**config.mk**
```make
export PLATFORM = ihp-sg13g2
export DESIGN_NAME = syst_node_cplx_flat
export DESIGN_NICKNAME = d
export VERILOG_FILES = /design/src/rtl/syst_node_cplx_if.sv /design/src/rtl/syst_node_cplx.sv /design/src/flat_wrapper.sv
export SDC_FILE = /design/constraint.sdc
export NUM_CORES = 2
export LEC_CHECK = 0
export BUFFER_PORTS_ARGS = -buffer_cell sg13g2_buf_2
export CORE_MARGIN = 22
export CORE_UTILIZATION = 70
export CTS_BUF_LIST = sg13g2_buf_16
export DETAILED_ROUTE_END_ITERATION = 8
export MAX_ROUTING_LAYER = Metal4
export PLACE_DENSITY = 0.95
export SKIP_CTS_REPAIR_TIMING = 1
export SYNTH_ARGS = -nofsm -noshare
export SYNTH_HDL_FRONTEND = slang
export SYNTH_SLANG_ARGS = --single-unit
```
**constraint.sdc**
```tcl
create_clock -name clk -period 14.6 [get_ports clk]
set_input_delay 4.38 -clock clk [delete_from_list [all_inputs] [get_ports clk]]
set_output_delay 4.38 -clock clk [all_outputs]
set_load 0.02 [all_outputs]
```
**src/rtl/syst_node_cplx_if.sv**
```systemverilog
// ----------------------------------------------------------------------------
// syst_node_cplx_if
// Groups every non-clock, non-reset signal of one complex systolic MAC node.
//   enable, conj_i, w_load, clr_ovf        : control into the node
//   w_re_i/w_im_i  -> w_re_o/w_im_o        : weight shift chain
//   x_re_i/x_im_i/valid_x_i -> *_o         : sample path, forwarded east
//   psum_re_i/psum_im_i/valid_psumm_i      : partial sum in (aligned with x)
//   psum_re_o/psum_im_o/valid_o            : partial sum out, south
//   ovf_o                                  : sticky overflow flag
// The slave modport is the node's view; the master modport is the driver's.
// ----------------------------------------------------------------------------
interface syst_node_cplx_if #(
    parameter int X_WIDTH  = 16,
    parameter int W_WIDTH  = 16,
    parameter int SI_WIDTH = 32,
    parameter int SO_WIDTH = 32
);
    logic                       enable;
    logic                       conj_i;
    logic                       w_load;
    logic                       clr_ovf;
    logic signed [W_WIDTH-1:0]  w_re_i;
    logic signed [W_WIDTH-1:0]  w_im_i;
    logic signed [W_WIDTH-1:0]  w_re_o;
    logic signed [W_WIDTH-1:0]  w_im_o;
    logic signed [X_WIDTH-1:0]  x_re_i;
    logic signed [X_WIDTH-1:0]  x_im_i;
    logic                       valid_x_i;
    logic signed [X_WIDTH-1:0]  x_re_o;
    logic signed [X_WIDTH-1:0]  x_im_o;
    logic                       valid_x_o;
    logic signed [SI_WIDTH-1:0] psum_re_i;
    logic signed [SI_WIDTH-1:0] psum_im_i;
    logic                       valid_psumm_i;
    logic signed [SO_WIDTH-1:0] psum_re_o;
    logic signed [SO_WIDTH-1:0] psum_im_o;
    logic                       valid_o;
    logic                       ovf_o;

    modport slave (
        input  enable, conj_i, w_load, clr_ovf,
        input  w_re_i, w_im_i, x_re_i, x_im_i, valid_x_i,
        input  psum_re_i, psum_im_i, valid_psumm_i,
        output w_re_o, w_im_o, x_re_o, x_im_o, valid_x_o,
        output psum_re_o, psum_im_o, valid_o, ovf_o
    );

    modport master (
        output enable, conj_i, w_load, clr_ovf,
        output w_re_i, w_im_i, x_re_i, x_im_i, valid_x_i,
        output psum_re_i, psum_im_i, valid_psumm_i,
        input  w_re_o, w_im_o, x_re_o, x_im_o, valid_x_o,
        input  psum_re_o, psum_im_o, valid_o, ovf_o
    );
endinterface

```
**src/rtl/syst_node_cplx.sv**
```systemverilog
// ----------------------------------------------------------------------------
// syst_node_cplx
// Complex-valued systolic MAC node: psum_o = psum_i + round(x * w' >> SHIFT),
// w' = conj(w) when conj_i is high. Two pipeline stages (products, then
// combine/round/accumulate/saturate), shift-chain weight loading, sticky
// overflow flag. x is forwarded east after one cycle, psum goes south after two.
// Ports:
//   clk  : clock, rising edge
//   rst  : asynchronous active-high reset, clears every register
//   bus  : syst_node_cplx_if.slave carrying all data/control signals
// ----------------------------------------------------------------------------
module syst_node_cplx #(
    parameter int X_WIDTH  = 16,
    parameter int W_WIDTH  = 16,
    parameter int SI_WIDTH = 32,
    parameter int SO_WIDTH = 32,
    parameter int SHIFT    = 0,
    parameter int SAT      = 1
) (
    input  logic              clk,
    input  logic              rst,
    syst_node_cplx_if.slave   bus
);
    // Products live in SW bits: X+W holds any single product exactly, the two
    // extra bits absorb the re/im add/subtract and the rounding constant.
    localparam int SW = X_WIDTH + W_WIDTH + 2;
    // Accumulation width: wide enough for the shifted product plus psum with
    // no loss, so the overflow test sees the true mathematical sum.
    localparam int TW = ((SW > SO_WIDTH) ? SW : SO_WIDTH) + 2;
    localparam logic signed [TW-1:0] SO_MAX = (TW'(1) <<< (SO_WIDTH - 1)) - TW'(1);
    localparam logic signed [TW-1:0] SO_MIN = ~SO_MAX;

    logic signed [W_WIDTH-1:0]  w_re_q, w_im_q;
    logic signed [X_WIDTH-1:0]  x_re_q, x_im_q;
    logic                       valid_x_q;
    logic signed [SW-1:0]       rr_q, ii_q, ri_q, ir_q;
    logic signed [SI_WIDTH-1:0] p1_q [2];
    logic                       v1_q;
    logic signed [SO_WIDTH-1:0] psum_q [2];
    logic                       valid_q;
    logic                       ovf_q;

    // ---------------- stage 1 operands ----------------
    logic signed [SW-1:0] xr_e, xi_e, wr_e, wi_e;
    logic                 fire1;

    always_comb begin
        xr_e  = SW'(bus.x_re_i);
        xi_e  = SW'(bus.x_im_i);
        wr_e  = SW'(w_re_q);
        // Negation happens after widening so -(-2^(W-1)) is representable.
        wi_e  = bus.conj_i ? -SW'(w_im_q) : SW'(w_im_q);
        fire1 = bus.enable & bus.valid_x_i & bus.valid_psumm_i;
    end

    // ---------------- stage 2 per component (0 = re, 1 = im) ----------------
    logic signed [SW-1:0]       full_c [2];
    logic signed [SO_WIDTH-1:0] res_c  [2];
    logic                       ovf_c  [2];

    assign full_c[0] = rr_q - ii_q;
    assign full_c[1] = ri_q + ir_q;

    genvar gi;
    generate
        for (gi = 0; gi < 2; gi++) begin : g_comp
            logic signed [SW-1:0] shifted;
            logic signed [TW-1:0] sum;
            logic                 over_hi, over_lo;

            if (SHIFT > 0) begin : g_rnd
                // Round-half-up: bias by half an LSB, then floor via >>>.
                localparam logic signed [SW-1:0] RND = SW'(1) <<< (SHIFT - 1);
                assign shifted = (full_c[gi] + RND) >>> SHIFT;
            end else begin : g_nornd
                assign shifted = full_c[gi];
            end

            assign sum     = TW'(shifted) + TW'(p1_q[gi]);
            assign over_hi = (sum > SO_MAX);
            assign over_lo = (sum < SO_MIN);
            assign ovf_c[gi] = over_hi | over_lo;

            if (SAT != 0) begin : g_sat
                assign res_c[gi] = over_hi ? SO_MAX[SO_WIDTH-1:0] :
                                   over_lo ? SO_MIN[SO_WIDTH-1:0] :
                                             sum[SO_WIDTH-1:0];
            end else begin : g_wrap
                assign res_c[gi] = sum[SO_WIDTH-1:0];
            end
        end
    endgenerate

    // ---------------- registers ----------------
    always_ff @(posedge clk or posedge rst) begin
        if (rst) begin
            w_re_q    <= '0;
            w_im_q    <= '0;
            x_re_q    <= '0;
            x_im_q    <= '0;
            valid_x_q <= 1'b0;
            rr_q      <= '0;
            ii_q      <= '0;
            ri_q      <= '0;
            ir_q      <= '0;
            v1_q      <= 1'b0;
            valid_q   <= 1'b0;
            ovf_q     <= 1'b0;
            for (int i = 0; i < 2; i++) begin
                p1_q[i]   <= '0;
                psum_q[i] <= '0;
            end
        end else if (bus.enable) begin
            if (bus.w_load) begin
                w_re_q <= bus.w_re_i;
                w_im_q <= bus.w_im_i;
            end

            valid_x_q <= bus.valid_x_i;
            if (bus.valid_x_i) begin
                x_re_q <= bus.x_re_i;
                x_im_q <= bus.x_im_i;
            end

            v1_q <= fire1;
            if (fire1) begin
                rr_q    <= xr_e * wr_e;
                ii_q    <= xi_e * wi_e;
                ri_q    <= xr_e * wi_e;
                ir_q    <= xi_e * wr_e;
                p1_q[0] <= bus.psum_re_i;
                p1_q[1] <= bus.psum_im_i;
            end

            valid_q <= v1_q;
            if (v1_q) begin
                psum_q[0] <= res_c[0];
                psum_q[1] <= res_c[1];
            end

            // A fresh overflow outranks a clear arriving on the same edge.
            if (v1_q && (ovf_c[0] || ovf_c[1]))
                ovf_q <= 1'b1;
            else if (bus.clr_ovf)
                ovf_q <= 1'b0;
        end
    end

    assign bus.w_re_o    = w_re_q;
    assign bus.w_im_o    = w_im_q;
    assign bus.x_re_o    = x_re_q;
    assign bus.x_im_o    = x_im_q;
    assign bus.valid_x_o = valid_x_q;
    assign bus.psum_re_o = psum_q[0];
    assign bus.psum_im_o = psum_q[1];
    assign bus.valid_o   = valid_q;
    assign bus.ovf_o     = ovf_q;
endmodule

```
**src/flat_wrapper.sv**
```systemverilog
// flat-port wrapper written by rule: the top's interface ports become plain ports
module syst_node_cplx_flat 
#(
    parameter int X_WIDTH  = 16,
    parameter int W_WIDTH  = 16,
    parameter int SI_WIDTH = 32,
    parameter int SO_WIDTH = 32,
    parameter int SHIFT    = 0,
    parameter int SAT      = 1
)
  (clk, rst, bus_enable, bus_conj_i, bus_w_load, bus_clr_ovf, bus_w_re_i, bus_w_im_i, bus_x_re_i, bus_x_im_i, bus_valid_x_i, bus_psum_re_i, bus_psum_im_i, bus_valid_psumm_i, bus_w_re_o, bus_w_im_o, bus_x_re_o, bus_x_im_o, bus_valid_x_o, bus_psum_re_o, bus_psum_im_o, bus_valid_o, bus_ovf_o);
  syst_node_cplx_if #(.X_WIDTH(X_WIDTH), .W_WIDTH(W_WIDTH), .SI_WIDTH(SI_WIDTH), .SO_WIDTH(SO_WIDTH)) bus_i ();
  input  logic clk;
  input  logic rst;
  input wire logic [$bits(bus_i.enable)-1:0] bus_enable;
  input wire logic [$bits(bus_i.conj_i)-1:0] bus_conj_i;
  input wire logic [$bits(bus_i.w_load)-1:0] bus_w_load;
  input wire logic [$bits(bus_i.clr_ovf)-1:0] bus_clr_ovf;
  input wire logic [$bits(bus_i.w_re_i)-1:0] bus_w_re_i;
  input wire logic [$bits(bus_i.w_im_i)-1:0] bus_w_im_i;
  input wire logic [$bits(bus_i.x_re_i)-1:0] bus_x_re_i;
  input wire logic [$bits(bus_i.x_im_i)-1:0] bus_x_im_i;
  input wire logic [$bits(bus_i.valid_x_i)-1:0] bus_valid_x_i;
  input wire logic [$bits(bus_i.psum_re_i)-1:0] bus_psum_re_i;
  input wire logic [$bits(bus_i.psum_im_i)-1:0] bus_psum_im_i;
  input wire logic [$bits(bus_i.valid_psumm_i)-1:0] bus_valid_psumm_i;
  output wire logic [$bits(bus_i.w_re_o)-1:0] bus_w_re_o;
  output wire logic [$bits(bus_i.w_im_o)-1:0] bus_w_im_o;
  output wire logic [$bits(bus_i.x_re_o)-1:0] bus_x_re_o;
  output wire logic [$bits(bus_i.x_im_o)-1:0] bus_x_im_o;
  output wire logic [$bits(bus_i.valid_x_o)-1:0] bus_valid_x_o;
  output wire logic [$bits(bus_i.psum_re_o)-1:0] bus_psum_re_o;
  output wire logic [$bits(bus_i.psum_im_o)-1:0] bus_psum_im_o;
  output wire logic [$bits(bus_i.valid_o)-1:0] bus_valid_o;
  output wire logic [$bits(bus_i.ovf_o)-1:0] bus_ovf_o;
  assign bus_i.enable = bus_enable;
  assign bus_i.conj_i = bus_conj_i;
  assign bus_i.w_load = bus_w_load;
  assign bus_i.clr_ovf = bus_clr_ovf;
  assign bus_i.w_re_i = bus_w_re_i;
  assign bus_i.w_im_i = bus_w_im_i;
  assign bus_i.x_re_i = bus_x_re_i;
  assign bus_i.x_im_i = bus_x_im_i;
  assign bus_i.valid_x_i = bus_valid_x_i;
  assign bus_i.psum_re_i = bus_psum_re_i;
  assign bus_i.psum_im_i = bus_psum_im_i;
  assign bus_i.valid_psumm_i = bus_valid_psumm_i;
  assign bus_w_re_o = bus_i.w_re_o;
  assign bus_w_im_o = bus_i.w_im_o;
  assign bus_x_re_o = bus_i.x_re_o;
  assign bus_x_im_o = bus_i.x_im_o;
  assign bus_valid_x_o = bus_i.valid_x_o;
  assign bus_psum_re_o = bus_i.psum_re_o;
  assign bus_psum_im_o = bus_i.psum_im_o;
  assign bus_valid_o = bus_i.valid_o;
  assign bus_ovf_o = bus_i.ovf_o;
  syst_node_cplx #(.X_WIDTH(X_WIDTH), .W_WIDTH(W_WIDTH), .SI_WIDTH(SI_WIDTH), .SO_WIDTH(SO_WIDTH), .SHIFT(SHIFT), .SAT(SAT)) u_core (.clk(clk), .rst(rst), .bus(bus_i));
endmodule
```
==> summary.md <==
| Metric | Value |
|---|---|
| Run status | completed |
| Overall Global Routing Usage | 0.271 |
| Minimum clock period | approximately 11 ns |
| R2R setup slack | 7.20 ns |
| Final instance area | approximately 140000 µm² |
| Post-synthesis mux area share | 0.0192 |
| Total negative slack | 0 ns |
| Chip width | 494 µm |
| Final Hold Fails | 0 |
| Placer Congestion | between 0.8 and 0.9 |
| Synth warnings | 1 |
| Clock-pin slew of the registers on the worst-case setup and hold paths | roughly 0.03 ns |
| Setup-failing EPs final | 0 |
| Fin. max-slew vios | 0 |
| Vias in the first global route | around 81k |
| Crit Path Category | in -> reg |
| Commonest non-fill, non-tap cell in the layout | nand2_1 |
| Clock skew | around 0.052 ns |
| Final period utilization | 0.760 |
| Tap Cells | 0 |
| First-pass GRT wire length | 581000 µm |
| Final wirelength | about 390000 µm |
| I/O pin cnt | around 270 |
| CTS tree | built |
| Post-synthesis cell area | 142000 µm² |
| Starting DRT DRC Count | roughly 11k |
| Area fraction in compound gates after synthesis | 0.216 |
| Hold Slack | between 0.2 and 0.3 ns |
| Syn_area_per_cell | 11.0 µm² |
| Root Buffer | buf_16 |
| Via count | 92.7k |
| DR vias/cell | about 7.4 |
| CP Data Required Time | around 15 ns |
| Worst hold stages | 2 |
| Max Clock Freq | between 90 and 100 MHz |
| Commonest non-fill, non-tap cells in the layout | nand2_1 (1979), xnor2_1 (1827), o21ai_1 (1498) |
| Post-detail-place hpwl | ~310000 µm |
| DR WL/cell | just over 30 µm |
| Crit path top cell by count | buf_1 |
| Total grt overflow | 0 |
| ANT nets after route | 0 |
| Largest family of logic cells by synthesized area | simple AND/OR/NAND/NOR gates |
| Simple-gate share of the synthesized area | 0.294 |
| Core area | 201000 µm² |
| Unrepaired setup endpoints after global routing | false |
| Worst Hold Path EP | u_core.bus.x_re_o[13] |
| Yosys top cell by area | xnor2_1 |
| Core Util, Final | 0.688 |
| Critical Path Max Stage Delay | ~0.35 ns |
| Capturing point of the worst reg2reg path | u_core.ii_q[29] |
| Clock Tree Buf Depth | 3 |
| Initial Utilization | 0.706 |
| Crit start category | input pin |
| Post-DP Area | about 140000 µm² |
| Worst skew pair latency | about 0.35 ns |
| Worst Hold Launch | u_core.bus.x_re_o[13] |
| Residual DRC | 0 |
| Die ar. | between 200000 and 250000 µm² |
| Initial antenna violation count | 2 |
| R2R cell count | 36 |
| Arr. time, crit path | ~11 ns |
| Die H | 494 µm |
| Crit path capture type | register |
| Yosys top cell area share | 0.187 |
| Crit-path slowest cell | xnor2_1 |
| Crit Path Max Fanout | 8 |
| Max cap viols | 0 |
| H-tree levels | 3 |
| Tightest Pin Transition | 0.859 ns |
| Final nets | roughly 13k |
| Share of the yosys chip area belonging to registers | 0.112 |
| # port buffers | 266 |
| Worst hold-check path type | reg -> reg |
| Flops & latches, synth | about 320 |
| Post-synth cell types | 39 |
| Max-fanout violation count | 0 |
| Syn nets | ~13k |
| Max-slew headroom | 0.657 |
| Area contributors post-synth | xnor2_1 (19%), dfrbpq_1 (11%), nand2_1 (10%) |
| Worst reg2reg startpoint | u_core.bus.w_im_o[3] |
| Mapped Cells | 12.9k |
| CTS sink cnt | 324 |
| CTS buffer count | 50 |
| Pre-Repair DR Iteration Count | 7 |
| FP Rows | about 120 |
| XOR/XNOR Fraction of Synth Area | 0.237 |
| Pin count of the biggest net entering global routing | 9 |
| Share of layout cells above drive strength 1 | 0.0307 |
| Area Growth Syn to Fin | -2.58% |
## layout make-up
type / instances / area, µm²
Sequential cell: 324 / 15900
Antenna cell: 1 / 5.44
Clock buffer: 57 / 2590
Timing Repair Buffer: 1159 / 8890
Multi-Input combinational cell: 10600 / 109000
Inverter: 381 / 2090
Fill cell: 9815 / 62600
Clock inverter: 3 / 18.1
## kinds of logic after synthesis
kind of cell              Yosys count
and+or+nand+nor                  5063
AOI/OAI and AO/OA                3088
xor gates and xnor gates         2316
buffers and inverters            1977
DFF                               324
muxes                             150
## metrics by stage
| stage | worst slack [ns] | cells |
|---|---|---|
| after global routing | 3.22 | 12500 |
| after CTS | 3.89 | 12500 |
| after detailed placement | 3.49 | 12500 |
| final | 3.50 | 12500 |
| after global placement | 3.80 | 12500 |
| after floorplan | 4.55 | 12900 |
## cell usage after synthesis
master and instances:
nand3_1 296, nor2b_1 247, nor2_1 1087, nand4_1 111, xor2_1 489, nand2b_2 3
and4_1 29, or3_1 52, nor2_2 12, nand2_1 1979, xnor2_1 1827, inv_1 373
o21ai_1 1498, nand2b_1 310, dfrbpq_1 324, and3_1 63, a22oi_1 293, nand3b_1 51
nor4_1 40, buf_4 156, buf_8 85, buf_1 1033, or4_1 10, a21o_1 289
nand2_2 7, a221oi_1 165, a21oi_2 13, a21oi_1 828, nor3_2 5, or2_1 246
and2_1 313, and3_2 1, nor3_1 191, buf_2 309, inv_2 8, a21o_2 2
nor4_2 10, buf_16 13, mux2_1 150
## critical path: cells and delay by family
kind	cells	cell delay, ns
xor gates and xnor gates	12	2.05
and+or+nand+nor	4	0.47
AOI/OAI and AO/OA	12	1.93
buffers and inverters	12	2.44
## metal layers
metal	wire length, µm	global-route usage	vias to the layer above
Metal1	-	-	41500
Metal2	160000	0.483	41400
Metal3	158000	0.285	9729
Metal4	69700	0.0413	0
Metal5	0	-	-
## how the worst max path moves through the flow
| stage | start | endpoint | slack, ns |
|---|---|---|---|
| 2_1_floorplan | rst | u_core.bus.ovf_o | 4.55 |
| 3_3_place_gp | bus_conj_i | u_core.ri_q[29] | 3.80 |
| 3_5_place_dp | bus_conj_i | u_core.ri_q[29] | 3.49 |
| 4_1_cts | bus_conj_i | u_core.ri_q[29] | 3.89 |
| 5_1_grt | bus_conj_i | u_core.ri_q[29] | 3.22 |
| 6_report | bus_conj_i | u_core.ri_q[29] | 3.50 |
## registers in the layout, summed over array words and instances, names as in the netlist
| name | count |
|---|---|
| u_core.bus.valid_x_o | 1 |
| u_core.bus.ovf_o | 1 |
| u_core.rr_q | 32 |
| u_core.bus.valid_o | 1 |
| u_core.p1_q | 64 |
| u_core.bus.psum_re_o | 32 |
| u_core.bus.x_re_o | 16 |
| u_core.bus.x_im_o | 16 |
| u_core.ri_q | 32 |
| u_core.bus.w_re_o | 16 |
| u_core.bus.w_im_o | 16 |
| u_core.bus.psum_im_o | 32 |
| u_core.ii_q | 32 |
| u_core.ir_q | 32 |
| u_core.v1_q | 1 |
Power is not shown: default switching activity piles up to over one toggle a cycle in this logic, so the estimate is an artifact.
